`src/rtl/dst_reg_pipe.sv`:
```
// dst_reg_pipe: selects a destination register index from NUM_IN candidates, pipes it with a valid bit through DEPTH stages (stall/flush, async active-high rst_i), and compares src_i against every stage for hazard/forwarding; define ZERO_SUPPRESS_EN to never track or match register 0
module dst_reg_pipe #(
  parameter int WIDTH = 5,
  parameter int NUM_IN = 3,
  parameter int DEPTH = 3,
  localparam int SEL_W = ($clog2(NUM_IN) > 1) ? $clog2(NUM_IN) : 1,
  localparam int STG_W = ($clog2(DEPTH) > 1) ? $clog2(DEPTH) : 1
) (
  input  logic                    clk_i,
  input  logic                    rst_i,
  input  logic [NUM_IN*WIDTH-1:0] data_i,
  input  logic [SEL_W-1:0]        select_i,
  input  logic                    valid_i,
  input  logic                    stall_i,
  input  logic                    flush_i,
  input  logic [WIDTH-1:0]        src_i,
  output logic [DEPTH*WIDTH-1:0]  data_o,
  output logic [DEPTH-1:0]        valid_o,
  output logic [DEPTH-1:0]        match_o,
  output logic                    hit_o,
  output logic [STG_W-1:0]        hit_stage_o
);
  logic [WIDTH-1:0] sel_data;
  logic             sel_ok;
  logic             sel_valid;
  logic [WIDTH-1:0] stg_data [DEPTH];
  logic [DEPTH-1:0] stg_valid;
  always_comb begin
    sel_data = '0;
    sel_ok = 1'b0;
    for (int k = 0; k < NUM_IN; k++) begin
      if (select_i == SEL_W'(k)) begin
        sel_data = data_i[k*WIDTH +: WIDTH];
        sel_ok = 1'b1;
      end
    end
  end
`ifdef ZERO_SUPPRESS_EN
  assign sel_valid = sel_ok && valid_i && (|sel_data);
`else
  assign sel_valid = sel_ok && valid_i;
`endif
  always_ff @(posedge clk_i or posedge rst_i) begin
    if (rst_i) begin
      for (int d = 0; d < DEPTH; d++) stg_data[d] <= '0;
      stg_valid <= '0;
    end else begin
      if (flush_i) begin
        stg_data[0] <= '0;
        stg_valid[0] <= 1'b0;
      end else if (!stall_i) begin
        stg_data[0] <= sel_data;
        stg_valid[0] <= sel_valid;
      end
      if (!stall_i) begin
        for (int d = 1; d < DEPTH; d++) begin
          stg_data[d] <= stg_data[d-1];
          stg_valid[d] <= stg_valid[d-1];
        end
      end
    end
  end
  for (genvar d = 0; d < DEPTH; d++) begin : g_stage
    assign data_o[d*WIDTH +: WIDTH] = stg_data[d];
`ifdef ZERO_SUPPRESS_EN
    assign match_o[d] = stg_valid[d] && (stg_data[d] == src_i) && (|src_i);
`else
    assign match_o[d] = stg_valid[d] && (stg_data[d] == src_i);
`endif
  end
  assign valid_o = stg_valid;
  assign hit_o = |match_o;
  always_comb begin
    hit_stage_o = '0;
    for (int d = DEPTH - 1; d >= 0; d--) hit_stage_o = match_o[d] ? STG_W'(d) : hit_stage_o;
  end
endmodule

```
`config.mk`:
```
export PLATFORM = asap7
export DESIGN_NAME = dst_reg_pipe
export DESIGN_NICKNAME = d
export VERILOG_FILES = /design/src/rtl/dst_reg_pipe.sv
export SDC_FILE = /design/constraint.sdc
export NUM_CORES = 1
export LEC_CHECK = 0
export ABC_AREA = 1
export BUFFER_PORTS_ARGS = -buffer_cell BUFx2_ASAP7_75t_R
export CORE_ASPECT_RATIO = 0.7
export CORE_UTILIZATION = 35
export CORNER = BC
export DETAILED_ROUTE_END_ITERATION = 8
export SYNTH_ARGS = -nofsm -noshare
export SYNTH_HDL_FRONTEND = slang
export SYNTH_SLANG_ARGS = --single-unit
```
`constraint.sdc`:
```
# times in ps, capacitances in fF
create_clock -name clk_i -period 530 [get_ports clk_i]
set_clock_uncertainty 20 [all_clocks]
set_input_delay 159 -clock clk_i [delete_from_list [all_inputs] [get_ports clk_i]]
set_output_delay 159 -clock clk_i [all_outputs]
set_load 0.5 [all_outputs]
```
`asap7_excerpts/config.mk`:
```
# From asap7/config.mk (excerpt)
# A value set with ?= is a default, which the design's own settings replace.
export DONT_USE_CELLS          = *x1p*_ASAP7* *xp*_ASAP7*
export DONT_USE_CELLS          += SDF* ICG*
export PLACE_DENSITY ?= 0.60
export MIN_ROUTING_LAYER       ?= M2
export MIN_CLK_ROUTING_LAYER   ?= M4
export MAX_ROUTING_LAYER       ?= M7
```
`asap7_excerpts/tech.lef`:
```
# From asap7/lef/asap7_tech_1x_201209.lef (excerpt)
LAYER M1
  TYPE ROUTING ;
  DIRECTION VERTICAL ;
  PITCH 0.036 ;
  WIDTH 0.018 ;
END M1
LAYER M2
  TYPE ROUTING ;
  DIRECTION HORIZONTAL ;
  WIDTH 0.018 ;
  PITCH 0.045 0.036 ;
END M2
LAYER M3
  TYPE ROUTING ;
  DIRECTION VERTICAL ;
  PITCH 0.036 ;
  WIDTH 0.018 ;
END M3
LAYER M4
  TYPE ROUTING ;
  DIRECTION HORIZONTAL ;
  PITCH 0.048 ;
  WIDTH 0.024 ;
END M4
LAYER M5
  TYPE ROUTING ;
  DIRECTION VERTICAL ;
  PITCH 0.048 ;
  WIDTH 0.024 ;
END M5
LAYER M6
  TYPE ROUTING ;
  DIRECTION HORIZONTAL ;
  PITCH 0.064 ;
  WIDTH 0.032 ;
END M6
LAYER M7
  TYPE ROUTING ;
  DIRECTION VERTICAL ;
  PITCH 0.064 ;
  WIDTH 0.032 ;
  TYPE ROUTING ;
  DIRECTION VERTICAL ;
END M7
# From asap7/lef/asap7sc7p5t_28_R_1x_220121a.lef (excerpt)
SITE asap7sc7p5t
  CLASS CORE ;
  SIZE 0.054 BY 0.270 ;
END asap7sc7p5t
```
`asap7_excerpts/setRC.tcl`:
```
# From asap7/setRC.tcl (excerpt)
# Resistance in kohm and capacitance in fF, per um of wire. Final timing uses extracted values instead.
set_layer_rc -layer M2 -resistance 4.62311E-02 -capacitance 1.84542E-01
set_layer_rc -layer M3 -resistance 3.63251E-02 -capacitance 1.53955E-01
set_layer_rc -layer M4 -resistance 2.03083E-02 -capacitance 1.89434E-01
set_layer_rc -layer M5 -resistance 1.93005E-02 -capacitance 1.71593E-01
set_layer_rc -layer M6 -resistance 1.18619E-02 -capacitance 1.76146E-01
set_layer_rc -layer M7 -resistance 1.25311E-02 -capacitance 1.47030E-01
set_wire_rc -signal -resistance 3.23151E-02 -capacitance 1.73323E-01
set_wire_rc -clock -resistance 5.13971E-02 -capacitance 1.44549E-01
```
`asap7_excerpts/cells.lib`:
```
/* Excerpt of the cell library that the flow read, with its values unchanged. Cells: for some kinds
   of gate, the type with the most instances after synthesis (run 1). Some cells of the worst setup
   path after layout (run 1) are included. Some of that path's arcs have their delay table, in full.
   Where several tables fit an arc's edges, the slowest sets its delay; tables that set no delay on
   this path are left out. Units and nominal conditions, the same in each file, are given once.
   Other cells, attributes and tables are omitted. */
/* asap7/lib/NLDM/asap7sc7p5t_INVBUF_RVT_FF_nldm_220122.lib.gz */
library (asap7sc7p5t_INVBUF_RVT_FF_nldm_211120) {
  delay_model : table_lookup;
  capacitive_load_unit (1,ff);
  leakage_power_unit : "1pW";
  time_unit : "1ps";
  voltage_unit : "1V";
  input_threshold_pct_fall : 50;
  input_threshold_pct_rise : 50;
  nom_temperature : 0;
  nom_voltage : 0.77;
  output_threshold_pct_fall : 50;
  output_threshold_pct_rise : 50;
  slew_lower_threshold_pct_fall : 10;
  slew_lower_threshold_pct_rise : 10;
  slew_upper_threshold_pct_fall : 90;
  slew_upper_threshold_pct_rise : 90;
  operating_conditions (PVT_0P77V_0C) {
    process : 1;
    temperature : 0;
    voltage : 0.77;
  }
  cell (INVx1_ASAP7_75t_R) {
    area : 0.04374;
    leakage_power () {
      value : 32.6162;
    }
    pin (Y) {
      direction : output;
      function : "!A";
    }
    pin (A) {
      direction : input;
      capacitance : 0.683716;
      rise_capacitance : 0.683678;
      fall_capacitance : 0.683716;
    }
  }
}
/* asap7/lib/NLDM/asap7sc7p5t_SIMPLE_RVT_FF_nldm_211120.lib.gz */
library (asap7sc7p5t_SIMPLE_RVT_FF_nldm_250407) {
  lu_table_template (delay_template_7x7) {
    variable_1 : input_net_transition;
    variable_2 : total_output_net_capacitance;
  }
  cell (NAND2x2_ASAP7_75t_R) {
    area : 0.1458;
    pin (Y) {
      direction : output;
      function : "(!A) + (!B)";
      timing () {
        related_pin : "A";
        timing_sense : negative_unate;
        timing_type : combinational;
        cell_rise (delay_template_7x7) {
          index_1 ("5, 10, 20, 40, 80, 160, 320");
          index_2 ("1.44, 2.88, 5.76, 11.52, 23.04, 46.08, 92.16");
          values ( \
            "7.70223, 9.71987, 13.6363, 21.3366, 36.6264, 67.135, 128.084", \
            "9.34862, 11.3785, 15.3199, 23.0438, 38.3531, 68.8662, 129.848", \
            "12.2252, 14.6549, 18.7669, 26.515, 41.8539, 72.3806, 133.367", \
            "16.3774, 19.5022, 24.8643, 33.517, 48.88, 79.4439, 140.475", \
            "22.4811, 26.5498, 33.5988, 44.9362, 62.9085, 93.5507, 154.657", \
            "31.7285, 37.1278, 46.3945, 61.2255, 84.9883, 121.485, 183.076", \
            "46.8582, 53.7978, 65.5195, 85.1937, 116.415, 164.683, 238.864" \
          );
        }
      }
    }
    pin (A) {
      direction : input;
      capacitance : 2.09909;
      rise_capacitance : 2.09909;
      fall_capacitance : 2.03619;
    }
    pin (B) {
      direction : input;
      capacitance : 2.22176;
      rise_capacitance : 2.21795;
      fall_capacitance : 2.22176;
    }
  }
  cell (NOR2x1_ASAP7_75t_R) {
    area : 0.08748;
    cell_leakage_power : 45.8729;
    leakage_power () {
      value : 45.8729;
    }
    pin (Y) {
      direction : output;
      function : "(!A * !B)";
    }
    pin (A) {
      direction : input;
      capacitance : 1.08944;
      rise_capacitance : 1.05275;
      fall_capacitance : 1.08944;
    }
    pin (B) {
      direction : input;
      capacitance : 1.10419;
      rise_capacitance : 1.10419;
      fall_capacitance : 1.10223;
    }
  }
  cell (NOR2x2_ASAP7_75t_R) {
    area : 0.1458;
    pin (Y) {
      direction : output;
      function : "(!A * !B)";
      timing () {
        related_pin : "A";
        timing_sense : negative_unate;
        timing_type : combinational;
        cell_rise (delay_template_7x7) {
          index_1 ("5, 10, 20, 40, 80, 160, 320");
          index_2 ("1.44, 2.88, 5.76, 11.52, 23.04, 46.08, 92.16");
          values ( \
            "6.8297, 8.7579, 12.5229, 19.9704, 34.7929, 64.4084, 123.62", \
            "8.0315, 10.0268, 13.8147, 21.2859, 36.1249, 65.7731, 124.969", \
            "9.58337, 11.9701, 16.1739, 23.7155, 38.6001, 68.2467, 127.481", \
            "11.6661, 14.6001, 19.6314, 28.2149, 43.3857, 73.1102, 132.35", \
            "14.1402, 18.0453, 24.4266, 34.8936, 52.2971, 82.6742, 142.055", \
            "16.9904, 22.2108, 30.758, 44.065, 65.2626, 100.323, 161.283", \
            "20.6604, 27.5909, 38.731, 56.3035, 83.4551, 126.25, 196.536" \
          );
        }
      }
    }
    pin (A) {
      direction : input;
      capacitance : 2.10831;
      rise_capacitance : 2.03878;
      fall_capacitance : 2.10831;
    }
    pin (B) {
      direction : input;
      capacitance : 2.22658;
      rise_capacitance : 2.22658;
      fall_capacitance : 2.22236;
    }
  }
  cell (XNOR2x2_ASAP7_75t_R) {
    area : 0.16038;
    pin (Y) {
      direction : output;
      function : "(A * B) + (!A * !B)";
      timing () {
        related_pin : "B";
        timing_sense : negative_unate;
        timing_type : combinational;
        when : "!A";
        cell_fall (delay_template_7x7) {
          index_1 ("5, 10, 20, 40, 80, 160, 320");
          index_2 ("1.44, 2.88, 5.76, 11.52, 23.04, 46.08, 92.16");
          values ( \
            "24.56, 27.1547, 31.4057, 38.8004, 52.5193, 79.3931, 132.907", \
            "25.7601, 28.3497, 32.6001, 39.9901, 53.7281, 80.5736, 134.113", \
            "27.6704, 30.2613, 34.5213, 41.9206, 55.6373, 82.525, 136.033", \
            "30.3133, 32.8804, 37.1038, 44.4967, 58.2212, 85.0833, 138.608", \
            "34.0129, 36.5606, 40.8017, 48.1692, 61.8567, 88.7215, 142.259", \
            "38.8308, 41.4018, 45.6585, 53.0398, 66.7461, 93.5975, 147.034", \
            "44.7823, 47.3656, 51.6344, 59.0338, 72.7726, 99.6366, 153.142" \
          );
        }
      }
    }
    pin (A) {
      direction : input;
      capacitance : 1.08224;
      rise_capacitance : 1.07583;
      fall_capacitance : 1.08224;
    }
    pin (B) {
      direction : input;
      capacitance : 1.01434;
      rise_capacitance : 1.01434;
      fall_capacitance : 0.918217;
    }
  }
}
/* asap7/lib/NLDM/asap7sc7p5t_SEQ_RVT_FF_nldm_220123.lib */
library (asap7sc7p5t_SEQ_RVT_FF_nldm_220123) {
  cell (DFFASRHQNx1_ASAP7_75t_R) {
    area : 0.37908;
    leakage_power () {
      value : 190.671;
    }
    pin (QN) {
      direction : output;
      function : "IQN";
    }
    pin (CLK) {
      direction : input;
      capacitance : 0.503152;
      rise_capacitance : 0.503152;
      fall_capacitance : 0.502958;
    }
    pin (D) {
      direction : input;
      capacitance : 0.623429;
      rise_capacitance : 0.623429;
      fall_capacitance : 0.620511;
    }
    pin (RESETN) {
      direction : input;
      capacitance : 0.802909;
      rise_capacitance : 0.802909;
      fall_capacitance : 0.800303;
    }
    pin (SETN) {
      direction : input;
      capacitance : 1.16446;
      rise_capacitance : 1.16211;
      fall_capacitance : 1.16446;
    }
    ff (IQN,IQNN) {
      clear : "!SETN";
      clocked_on : "CLK";
      next_state : "!D";
      preset : "!RESETN";
    }
  }
}
```
; Yosys cells after proc, flatten, opt, wreduce, memory -nomap -nowiden
; Index checks and enable logic that the tools add are counted.
; Widths: inputs -> output; s select.
[word_totals]
n_memories = 0
ram_bits = 0
rom_bits = 0
regBits = 18
latch_bits = 0
wordCells = 30
inputBits = 27
out_inout_bits = 24
[op_classes]
mux = 13
addsub = 0
shifts = 0
eq_ne = 6
n_reduce_logical = 6
n_bitwise = 0
mul = 0
n_div = 0
n_lt_le_gt_ge = 0
[ops]
columns = operator, n
row1 = $mux 5, 5
row2 = $eq 5x5->1, 3
row3 = $mux 2, 3
row4 = $mux 1, 5
row5 = $logic_and 1x1->1, 4
row6 = $reduce_or 3->1, 1
row7 = $eq 2x1->1 const B, 1
row8 = $eq 2x2->1 const B, 1
row9 = $logic_not 2->1, 1
row10 = $ne 2x1->1 const B, 1

; Longest topological paths before layout
; Gate-level depths: netlist (run 1).
[logic_depth]
ltp_word = 7
ltp_mapped = 6
depth_no_buf = 5

; Worst setup path after synthesis (run 1)
; OpenSTA, ideal clock, no wires.
[synth_path]
kind = input-to-output
startpoint = in src_i[4]
endpoint = out hit_stage_o[1]
path_buffers = 0
path_stages = 5
t_required_ps = 351.0
setup_slack_ps = 124.1
t_arrival_ps = 226.9
path_cell_list = XNOR2x2 > NOR2x2 > NAND3x2 > NAND2x2 > NOR2x2
[synth_via]
elab_chain_cells = 5
elab_cells_between_ends = 9
classes_between = eq/ne: 3 / mux: 3 / reduce/logical: 3
[synth_rtl]
columns = element, line_no
row1 = start: declaration, 16  ; input logic [WIDTH-1:0] src_i,
row2 = $eq 5x5->1, 68  ; assign match_o[d] = stg_valid[d] && (stg_data[d] == src_i);
row3 = $logic_and 1x1->1, 68
row4 = $mux 2 (2 in a row), 75  ; for (int d = DEPTH - 1; d >= 0; d--) hit_stage_o = match_o[d] ? STG_W'(d) : hit_stage_o;
row5 = $mux 2 (*), 75
row6 = end: declaration, 21  ; output logic [STG_W-1:0] hit_stage_o
; Every way passes the cells marked *; elsewhere a longest branch is shown, timed or not.

; Worst setup path after layout (run 1)
; Ends and elaborated chain as after synthesis.

; The excerpt's cells in the synthesized netlist (run 1)
[synth_cells_by_type]
columns = lib_cell, n, area_um2
row1 = INVx1, 23, 1.006
row2 = DFFASRHQNx1, 18, 6.823
row3 = NOR2x1, 16, 1.400
row4 = XNOR2x2, 13, 2.085
row5 = NOR2x2, 9, 1.312
row6 = NAND2x2, 1, 0.146
row7 = other types (16), 54, 5.949
row8 = total, 134, 18.721

; Slew, load and delay along the final worst setup path (run 1)
; With extracted wires. A load is pins plus wire; the timer also models wire resistance, so a delay can differ from the table's value at that load.
[layout_path_start]
kind = input-to-output
input_arrival_ps = 159.0
[layout_path_arcs]
columns = lib_cell, pins, edges, input_wire_delay_ps, in_slew_ps, fanout, output_load_fF, arc_delay_ps, out_arrival_ps
row1 = BUFx2, A->Y, rise->rise, 0.0, 0.1, 3, 3.67, 14.5, 173.5
row2 = XNOR2x2, B->Y, rise->fall, 0.6, 14.6, 1, 2.28, 28.0, 202.2
row3 = NOR2x2, A->Y, fall->rise, 0.2, 11.1, 1, 2.88, 10.2, 212.6
row4 = NAND3x2, B->Y, rise->fall, 0.2, 13.0, 4, 6.61, 13.5, 226.3
row5 = NAND2x2, A->Y, fall->rise, 0.3, 21.0, 1, 2.30, 13.9, 240.4
row6 = NOR2x2, B->Y, rise->fall, 0.1, 14.8, 1, 0.59, 6.7, 247.3
row7 = BUFx2, A->Y, fall->fall, 0.0, 11.2, 1, 0.66, 14.2, 261.5
[layout_capture]
t_arrival_ps = 261.5
t_required_ps = 351.0
setup_slack_ps = 89.5

==> summary.md, run 1 <==
| Metric | Value |
|---|---|
| Run status | completed |
| Count of pins over their slew limit | 0 |
| Ys async rst share | 100% |
| Largest area contributor in the netlist | DFFASRHQNx1 |
| Top cell type's share of synthesized area | 36.4% |
| Final hold violations | 0 |
| DR pass1 iterations | 2 |
| Synth Area per Inst | 0.140 sq um |
| Clock latency on the worst-skew pair | 33 ps |
| Synth Instances | 134 |
| Total congestion overflow | 0 |
| Ports | 51 |
| Starting density of the core | 36.3% |
| Synth top cells by count | INVx1, DFFASRHQNx1, NOR2x1, XNOR2x2 |
| Nets | 229 |
| Least-Margin Pin Slew | 111 ps |
| Crit path required time | 351 ps |
| CP endpoint kind | primary output |
| DP Area | 23.9 sq um |
| Fmax | 2.27 GHz |
| R2r setup slk | 407 ps |
| Cell area after synthesis | 18.7 sq um |
| First-pass GRT wire length | 558 um |
| CP max-delay cell | XNOR2x2 |
| VDD IR max | 0.00132 V |
| Final period util | 83.1% |
| Chip height | 8.12 um |
| Vias | 1273 |
| Area Growth Syn to Fin | 30.0% |
| DRC viols | 0 |
| H-Tree Depth | 1 |
| CTS Buffer Depth | 2 |
| Port bufs | 50 |
| Wire per inst | 1.38 um |
| Non-filler cells, final | 245 |
| Fraction of final layout cells sized beyond drive strength 1 | 40.3% |
| Final Critical Period | 441 ps |
| Hold Crit Depth | 2 |
| Gr usage total | 4.91% |
| Warnings from Yosys | 1 |
| # clock sinks | 18 |
| CP Class | primary input to primary output |
| Reg2reg path depth | 3 |
| Fill count | 290 |
| RSZ-0062 raised after global routing | false |
| Die ar. | 87.2 sq um |
| Die W | 10.7 um |
| Crit path cell chain | BUFx2, XNOR2x2, NOR2x2, NAND3x2, NAND2x2, NOR2x2, BUFx2 |
| Area contributors post-synth | DFFASRHQNx1, XNOR2x2, NOR2x1 |
| Hold Crit Start | data_o[13] |
| Count leader, synth | INVx1 |
| Routed Wire Length | 339 um |
| ANT cells | 0 |
| Root Buffer | BUFx2 |
| Sequential area share after synthesis | 36.4% |
| Final Setup Violations | 0 |
| Vias in the first global route | 1257 |
| Hold_buf cts | 0 |
| Top FF cell, synth | DFFASRHQNx1 |
| Leak | 12.1 nW |
| Reg clk slew, reported paths | 23 ps |
| PwrDens | 4610 nW/um^2 |
| Fin area | 24.3 sq um |
| CTS tree | built |
| Max-cap violation count | 0 |
| HPWL after DPL | 296 um |
| Gp weighted congestion | 0.494 |
| Hold Path End | data_o[13] |
| Max FO, Critical Path | 4 |
| # placed instances | 241 |
| #FFs+latches synth | 18 |
| CP Launch Type | primary input |
| Post-Route Setup TNS | 0 ps |
| Site Rows | 22 |
| RR Startpoint | data_o[0] |
| Antenna-violating nets left | 0 |
| Yosys cell types | 22 |
| Initial DRC count | 7 |
| TritonCTS Buffers | 3 |
| # resized after CTS | 0 |
| CP max stage delay | 28 ps |
| Relative slew margins | 65.2% |
| Largest net degree at the start of global routing | 27 |
| Core area | 51.6 sq um |
| Crit path DAT | 262 ps |
| Setup Fix Bufs, Post-CTS | 0 |
| Worst min-delay path class | register to register |
| RR Endpoint | data_o[0] |
| Number of vias per cell | 5.20 |
[final cells by class]
cell class,instances,area [sq um],area share [%]
Clock buffer,4,0.394,1.62
Inverter,25,1.15,4.73
Multi-Input combinational cell,86,10.2,42.1
Sequential cell,18,6.82,28.0
Tap cell,44,1.28,5.27
Tie cell,18,0.787,3.24
Timing Repair Buffer,50,3.65,15.0
[cells in the final DEF (no fill, tap or decap)]
master       synthesis  final
BUFx8                0      1
NAND2x1             12     12
NOR3x1               2      2
INVx1               23     23
AO21x1              12     12
XNOR2x2             13     13
XNOR2x1              2      2
NAND3x2              2      2
INVx4                1      1
NOR2x2               9      9
NAND2x2              1      1
DFFASRHQNx1         18     18
NAND3x1              1      1
AO22x1               5      5
BUFx2                1     53
AO32x1               1      1
OAI21x1              5      5
AND3x1               5      5
TIEHIx1              1     18
NOR2x1              16     16
INVx2                1      1
[cell families after synthesis]
kind of cell | count (synthesis) | share of synthesized area (%)
compound gates | 23 | 12.9
xor+xnor | 15 | 13.0
buf+inv | 29 | 8.57
flops | 18 | 36.4
other cells | 1 | 0.234
simple gates | 48 | 28.9
[flip-flops by register name, summed over array words and instances (netlist names)]
register,count
data_o,15
valid_o,3
[per-stage QoR]
stage | util (%) | worst slack (ps) | hold slack, ps | power (mW)
floorplan | - | 124 | 30.4 | 0.0707
global placement | 46.4 | 89.4 | 32.3 | 0.0813
detailed placement | 46.4 | 88.9 | 33.0 | 0.0814
CTS | 47.1 | 88.9 | 33.3 | 0.113
global route | 47.1 | 85.3 | 34.0 | 0.116
finish | 47.1 | 89.5 | 32.6 | 0.112
[worst max path at each step]
stage | start | end | slack, ps | depth (start not counted)
after global placement | src_i[3] | hit_stage_o[1] | 89 | 7
after global routing | src_i[3] | hit_stage_o[1] | 85 | 7
final | src_i[4] | hit_stage_o[1] | 89 | 7
after floorplan | src_i[4] | hit_stage_o[1] | 124 | 5
after CTS | src_i[3] | hit_stage_o[1] | 89 | 7
after detailed placement | src_i[3] | hit_stage_o[1] | 89 | 7
[worst max-delay path: cells and delay by family]
kind | cells | cell delay [ps]
buffers and inverters | 2 | 29
AND/OR/NAND/NOR | 4 | 44
XOR/XNOR | 1 | 28
[power by group]
group	switching, mW	internal, mW	total, mW
clock	0.0162	0.0162	0.0324
sequential	0.00396	0.0370	0.0410
combinational	0.0194	0.0195	0.0389
total	0.0396	0.0727	0.112
[per-layer routing]
layer | wire length, um | part of all wire, % | GRT usage [%]
M2 | 143 | 42 | 11.3
M3 | 134 | 40 | 8.40
M4 | 45 | 13 | 2.90
M5 | 15 | 4.4 | 1.80
M6 | 0 | 0 | 0
M7 | 0 | 0 | 0
Note: power is estimated with default switching activity, not from simulation.
==> run 2, diff against run 1 <==
--- a/config.mk
+++ b/config.mk
@@ -5,7 +5,7 @@
 export SDC_FILE = /design/constraint.sdc
 export NUM_CORES = 1
 export LEC_CHECK = 0
-export ABC_AREA = 1
+export ABC_AREA = 0
 export BUFFER_PORTS_ARGS = -buffer_cell BUFx2_ASAP7_75t_R
 export CORE_ASPECT_RATIO = 0.7
 export CORE_UTILIZATION = 35
==> constraint.sdc (replaced) <==
# times in ps, capacitances in fF
create_clock -name clk_i -period 435 [get_ports clk_i]
set_clock_uncertainty 20 [all_clocks]
set_input_delay 130.5 -clock clk_i [delete_from_list [all_inputs] [get_ports clk_i]]
set_output_delay 130.5 -clock clk_i [all_outputs]
set_load 0.5 [all_outputs]
==> summary.md, run 2 <==
| Metric | Value |
|---|---|
| Count of pins over their slew limit | 0 (unchanged) |
| RSZ-0062 raised after global routing | false |
| First-pass GRT wire length | 555 um (-0.54%) |
| Die ar. | 80.2 sq um (-8.0%) |
| Reg clk slew, reported paths | 22 ps (about the same) |
| HPWL after DPL | 282 um (-4.7%) |
| CP Class | primary input to primary output |
| Clock latency on the worst-skew pair | 32 ps (about the same) |
| Starting density of the core | 36.2% (-0.099 points) |
| Chip height | 7.80 um (-3.9%) |
| Top FF cell, synth | DFFASRHQNx1 |
| Crit path required time | 285 ps (-67 ps) |
| Most frequent cells in the layout | BUFx2, INVx1, DFFASRHQNx1, TIEHIx1, NAND2x1 |
| Seq pwr share | 40.5% (+4.0 points) |
| H-Tree Depth | 1 (unchanged) |
| Area Growth Syn to Fin | 33.5% |
| Number of vias per cell | 5.22 (+0.48%) |
| Vias | 1206 (-5.3%) |
| Leak | 11.5 nW (-5.1%) |
| Routed Wire Length | 328 um (-3.2%) |
| CTS Buffer Depth | 2 (unchanged) |
| Initial DRC count | 18 (+11) |
| Total congestion overflow | 0 (unchanged) |
| Synth Instances | 122 (-9.0%) |
| WHS | 27.1 ps (-5.55 ps) |
| Final Critical Period | 394 ps |
| Internal | 0.105 mW (+45%) |
| Nets | 217 (-5.2%) |
| Post-Route Setup TNS | 0 ps (unchanged) |
| Largest area contributor in the netlist | DFFASRHQNx1 |
| ANT cells | 0 (unchanged) |
| Switching Fraction | 30.6% (-4.7 points) |
| Port bufs | 50 (unchanged) |
| Most common library cell in the layout ignoring fill and taps | BUFx2 |
| DR pass1 iterations | 4 (+2) |
| Top cell type's share of synthesized area | 40.6% (+4.1 points) |
| Clock Power Share | 25.7% (-3.1 points) |
| # clock sinks | 18 (unchanged) |
| Ys async rst share | 100% (unchanged) |
| Fmax | 2.54 GHz |
| Max-cap violation count | 0 (unchanged) |
| M3 wire len | 127 um (-5.2%) |
| VDD IR max | 0.00178 V (+34%) |
| Run status | completed |
| Ports | 51 (unchanged) |
| Sequential area share after synthesis | 40.6% (+4.1 points) |
| Setup WS pre-CTS | 40.1 ps (-48.7 ps) |
| Root Buffer | BUFx2 |
| Final Setup Violations | 0 (unchanged) |
| #FFs+latches synth | 18 (unchanged) |
| Hold_buf cts | 0 (unchanged) |
| Setup WS post-layout | 40.9 ps (-48.6 ps) |
| Gp weighted congestion | 0.513 (+3.9%) |
| Fill count | 264 (-9.0%) |
| TritonCTS Buffers | 3 (unchanged) |
| Synth top cells by count | INVx1, DFFASRHQNx1, NAND2x1, OA21x2, AND2x2 |
| Gr usage total | 5.26% (+0.35 points) |
| Core area | 46.5 sq um (-9.9%) |
| Final hold violations | 0 (unchanged) |
| Synth Area per Inst | 0.138 sq um (-1.3%) |
| Least-Margin Pin Slew | 110 ps (-1.31 ps) |
| Area contributors post-synth | DFFASRHQNx1, OA21x2, XOR2x2 |
| Wire per inst | 1.42 um (+2.6%) |
| Antenna-violating nets left | 0 (unchanged) |
| M4 wire length | 40 um (-11%) |
| CTS tree | built |
| CP endpoint kind | primary output |
| Die W | 10.3 um (-4.2%) |
| DRC viols | 0 (unchanged) |
| Cell area after synthesis | 16.8 sq um (-10%) |
| Top routing layer in use | M5 |
| Max reg flops | 15 (unchanged) |
| Count leader, synth | INVx1 |
| Worst min-delay path class | register to register |
| Warnings from Yosys | 1 (unchanged) |
| Final period util | 90.6% |
| Crit path DAT | 244 ps (-18 ps) |
| PwrDens | 6760 nW/um^2 (+47%) |
| NetSw | 0.0464 mW (+17%) |
| Max FO, Critical Path | 4 (unchanged) |
| Fraction of final layout cells sized beyond drive strength 1 | 49.2% (+8.9 points) |
| Gate power share | 33.8% (-0.9 points) |
| Vias in the first global route | 1239 (-1.4%) |
| Site Rows | 21 (-4.5%) |
| Relative slew margins | 65.6% (+0.41 points) |
| Largest net degree at the start of global routing | 32 (+19%) |
| DRT M2 WL | 144 um (+0.70%) |
| Setup Fix Bufs, Post-CTS | 0 (unchanged) |
| Yosys cell types | 22 (unchanged) |
| # resized after CTS | 0 (unchanged) |
| Final core utilization | 48.3% (+1.2 points) |
| CP Launch Type | primary input |
## run 2: cell type report
class	count	area [sq um]	share of cell area, %
tap	42	1.22	5.45
timing repair buffer	50	3.65	16.2
tie	18	0.787	3.50
sequential	18	6.82	30.4
multi-input combinational	75	8.53	38.0
inverter	24	1.06	4.74
clock buffer	4	0.394	1.75
## run 2: worst max-delay path: stages
cell and delay [ps]:
BUFx2 16, AND2x2 16, OR5x1 40, NOR2x2 13, NOR3x1 11, BUFx2 15
## run 2: final timing paths
| check | start | end | slack [ps] | cells past startpoint |
|---|---|---|---|---|
| worst max register to register | valid_o[0] | valid_o[0] | 316 | 3 |
| min in group asynchronous | rst_i | data_o[6] | 99 | 2 |
| max in group asynchronous | rst_i | valid_o[2] | 275 | 2 |
| worst min register to register | valid_o[1] | valid_o[1] | 27 | 2 |
| worst max-delay path | src_i[0] | hit_stage_o[1] | 41 | 6 |
| worst min-delay path | valid_o[1] | valid_o[1] | 27 | 2 |
## run 2: metal layers
| metal | vias up | track usage (%) |
|---|---|---|
| M5 | 0 | 2.15 |
| M6 | 0 | 0 |
| M2 | 615 | 12.0 |
| M4 | 18 | 2.75 |
| M7 | - | 0 |
| M3 | 75 | 9.18 |
| M1 | 498 | - |
## run 2: power groups by stage
stage,combinational (mW),sequential (mW),clock [mW]
after floorplan,0.0359,0.0624,0
after global placement,0.0517,0.0631,0
after detailed placement,0.0519,0.0632,0
after CTS,0.0520,0.0617,0.0397
after global routing,0.0542,0.0621,0.0411
final,0.0513,0.0615,0.0390
## run 2: cells by family (layout without fill, tap and decap cells)
| family | after synthesis | in the layout | synth area share (%) |
|---|---|---|---|
| AO/OA/AOI/OAI | 30 | 30 | 19.5 |
| XOR/XNOR | 14 | 14 | 13.9 |
| buffers and inverters | 28 | 78 | 8.49 |
| flip-flops | 18 | 18 | 40.6 |
| other | 1 | 18 | 0.260 |
| AND/OR/NAND/NOR | 31 | 31 | 17.3 |
## run 2: per-stage QoR
step	cells	power, mW	cell area, sq um
2_1_floorplan	139	0.0983	17.6
6_report	231	0.152	22.5
4_1_cts	231	0.153	22.5
5_1_grt	231	0.157	22.5
3_3_place_gp	227	0.115	22.1
3_5_place_dp	227	0.115	22.1
==> run 3, diff against run 2 <==
--- a/config.mk
+++ b/config.mk
@@ -5,7 +5,7 @@
 export SDC_FILE = /design/constraint.sdc
 export NUM_CORES = 1
 export LEC_CHECK = 0
-export ABC_AREA = 0
+export ABC_AREA = 1
 export BUFFER_PORTS_ARGS = -buffer_cell BUFx2_ASAP7_75t_R
 export CORE_ASPECT_RATIO = 0.7
 export CORE_UTILIZATION = 35
==> summary.md, run 3 (synthesized netlist as in run 1, its figures left out) <==
| Metric | Value |
|---|---|
| Final Critical Period | 383 ps (-10.7 ps) |
| Port bufs | 50 (unchanged) |
| Routed Wire Length | 345 um (+5.2%) |
| Least-Margin Pin Slew | 111 ps (+0.452 ps) |
| Max reg flops | 15 (unchanged) |
| Max-cap violation count | 0 (unchanged) |
| RR Startpoint | valid_o[0] |
| HPWL after DPL | 298 um (+5.8%) |
| Reg2reg path depth | 2 (-1) |
| Most common library cell in the layout ignoring fill and taps | BUFx2 |
| Final hold violations | 0 (unchanged) |
| Relative slew margins | 65.5% (-0.14 points) |
| VDD IR max | 0.00160 V (-9.8%) |
| Crit path DAT | 233 ps (-11 ps) |
| Reg clk slew, reported paths | 23 ps (+2 ps) |
| Gr usage total | 5.15% (-0.12 points) |
| Nets | 229 (+5.5%) |
| DP Area | 23.9 sq um (+8.5%) |
| Root Buffer | BUFx2 |
| Max FO, Critical Path | 4 (unchanged) |
| Antenna-violating nets left | 0 (unchanged) |
| Site Rows | 22 (+4.8%) |
| # resized after CTS | 0 (unchanged) |
| PwrDens | 5640 nW/um^2 (-17%) |
| Critical Path Sink | hit_stage_o[1] |
| Chip height | 8.12 um (+4.1%) |
| Largest net degree at the start of global routing | 27 (-16%) |
| Vias in the first global route | 1257 (+1.5%) |
| Die ar. | 87.2 sq um (+8.7%) |
| Die W | 10.7 um (+4.4%) |
| Most frequent cells in the layout | BUFx2, INVx1, DFFASRHQNx1, TIEHIx1, NOR2x1 |
| Number of vias per cell | 5.18 (-0.87%) |
| CP Launch Point | src_i[3] |
| Setup Fix Bufs, Post-CTS | 0 (unchanged) |
| Run status | completed |
| Setup WS post-layout | 51.6 ps (+10.7 ps) |
| CP endpoint kind | primary output |
| Crit path required time | 285 ps (about the same) |
| Hold_buf cts | 0 (unchanged) |
| Final Setup Violations | 0 (unchanged) |
| Setup WS pre-CTS | 51.1 ps (+11.0 ps) |
| TritonCTS Buffers | 3 (unchanged) |
| Vias | 1268 (+5.1%) |
| Count of pins over their slew limit | 0 (unchanged) |
| Worst min-delay path class | register to register |
| Wire per inst | 1.41 um (-0.83%) |
| # clock sinks | 18 (unchanged) |
| ANT cells | 0 (unchanged) |
| CP Launch Type | primary input |
| Ports | 51 (unchanged) |
| FF/Latch Area | 6.82 sq um (unchanged) |
| H-Tree Depth | 1 (unchanged) |
| Clock latency on the worst-skew pair | 33 ps (about the same) |
| Final period util | 88.1% (-2.5 points) |
| Initial DRC count | 3 (-15) |
| DRC viols | 0 (unchanged) |
| Core area | 51.6 sq um (+11%) |
| Total Power | 0.137 mW (-9.7%) |
| Fmax | 2.61 GHz (+2.8%) |
| Starting density of the core | 36.3% (+0.099 points) |
| Total congestion overflow | 0 (unchanged) |
| Fraction of final layout cells sized beyond drive strength 1 | 40.3% (-8.9 points) |
| R2r setup slk | 313 ps (-3 ps) |
| CTS Buffer Depth | 2 (unchanged) |
| Post-Route Setup TNS | 0 ps (unchanged) |
| Area of the multi-input gates | 10.2 sq um (+20%) |
| Gp weighted congestion | 0.494 (-3.8%) |
| RSZ-0062 raised after global routing | false |
| DR pass1 iterations | 2 (-2) |
| First-pass GRT wire length | 570 um (+2.7%) |
| Fill count | 307 (+16%) |
| CP Class | primary input to primary output |
| Hold Crit Depth | 2 (unchanged) |
| CTS tree | built |
| Fin area | 24.3 sq um (+8.3%) |
| Area Growth Syn to Fin | 30.0% |
| Leak | 12.1 nW (+5.4%) |
| RR Endpoint | valid_o[0] |
## run 3: critical path: stages
cell	delay (ps)
BUFx2	15
XNOR2x2	28
NOR2x2	10
NAND3x2	13
NAND2x2	14
NOR2x2	7
BUFx2	14
## run 3: area by class of cell
cell class,count,share of cell area (%)
timing repair buffer,50,15.0
multi-input combinational,86,42.1
tie,18,3.24
sequential,18,28.0
tap,44,5.27
inverter,25,4.73
clock buffer,4,1.62
## run 3: worst min-delay path by stage
| stage | from | end |
|---|---|---|
| final | data_o[13] | data_o[13] |
| after global routing | data_o[13] | data_o[13] |
| after CTS | data_o[13] | data_o[13] |
| after detailed placement | data_o[13] | data_o[13] |
| after global placement | data_o[13] | data_o[13] |
| after floorplan | data_o[13] | data_o[13] |
## run 3: power by group
| group | internal, mW | switching (mW) |
|---|---|---|
| Combinational | 0.0238 | 0.0236 |
| Clock | 0.0197 | 0.0201 |
| Sequential | 0.0451 | 0.00485 |
| Total | 0.0886 | 0.0486 |
## run 3: layer usage
layer,vias up,global-route usage (%),wire length [um],share of wire (%)
M2,651,11.5,139,40
M7,-,0,0,0
M4,22,3.09,47,14
M5,0,2.82,23,6.7
M3,74,8.33,135,39
M6,0,0,0,0
M1,521,-,-,-
## run 3: through the flow
step / hold WS (ps) / instances / util, %
after floorplan: 30.4 / 151 / -
after detailed placement: 32.9 / 241 / 46.4
final: 33.3 / 245 / 47.1
after global placement: 32.4 / 241 / 46.4
after CTS: 33.3 / 245 / 47.1
after global routing: 34.1 / 245 / 47.1
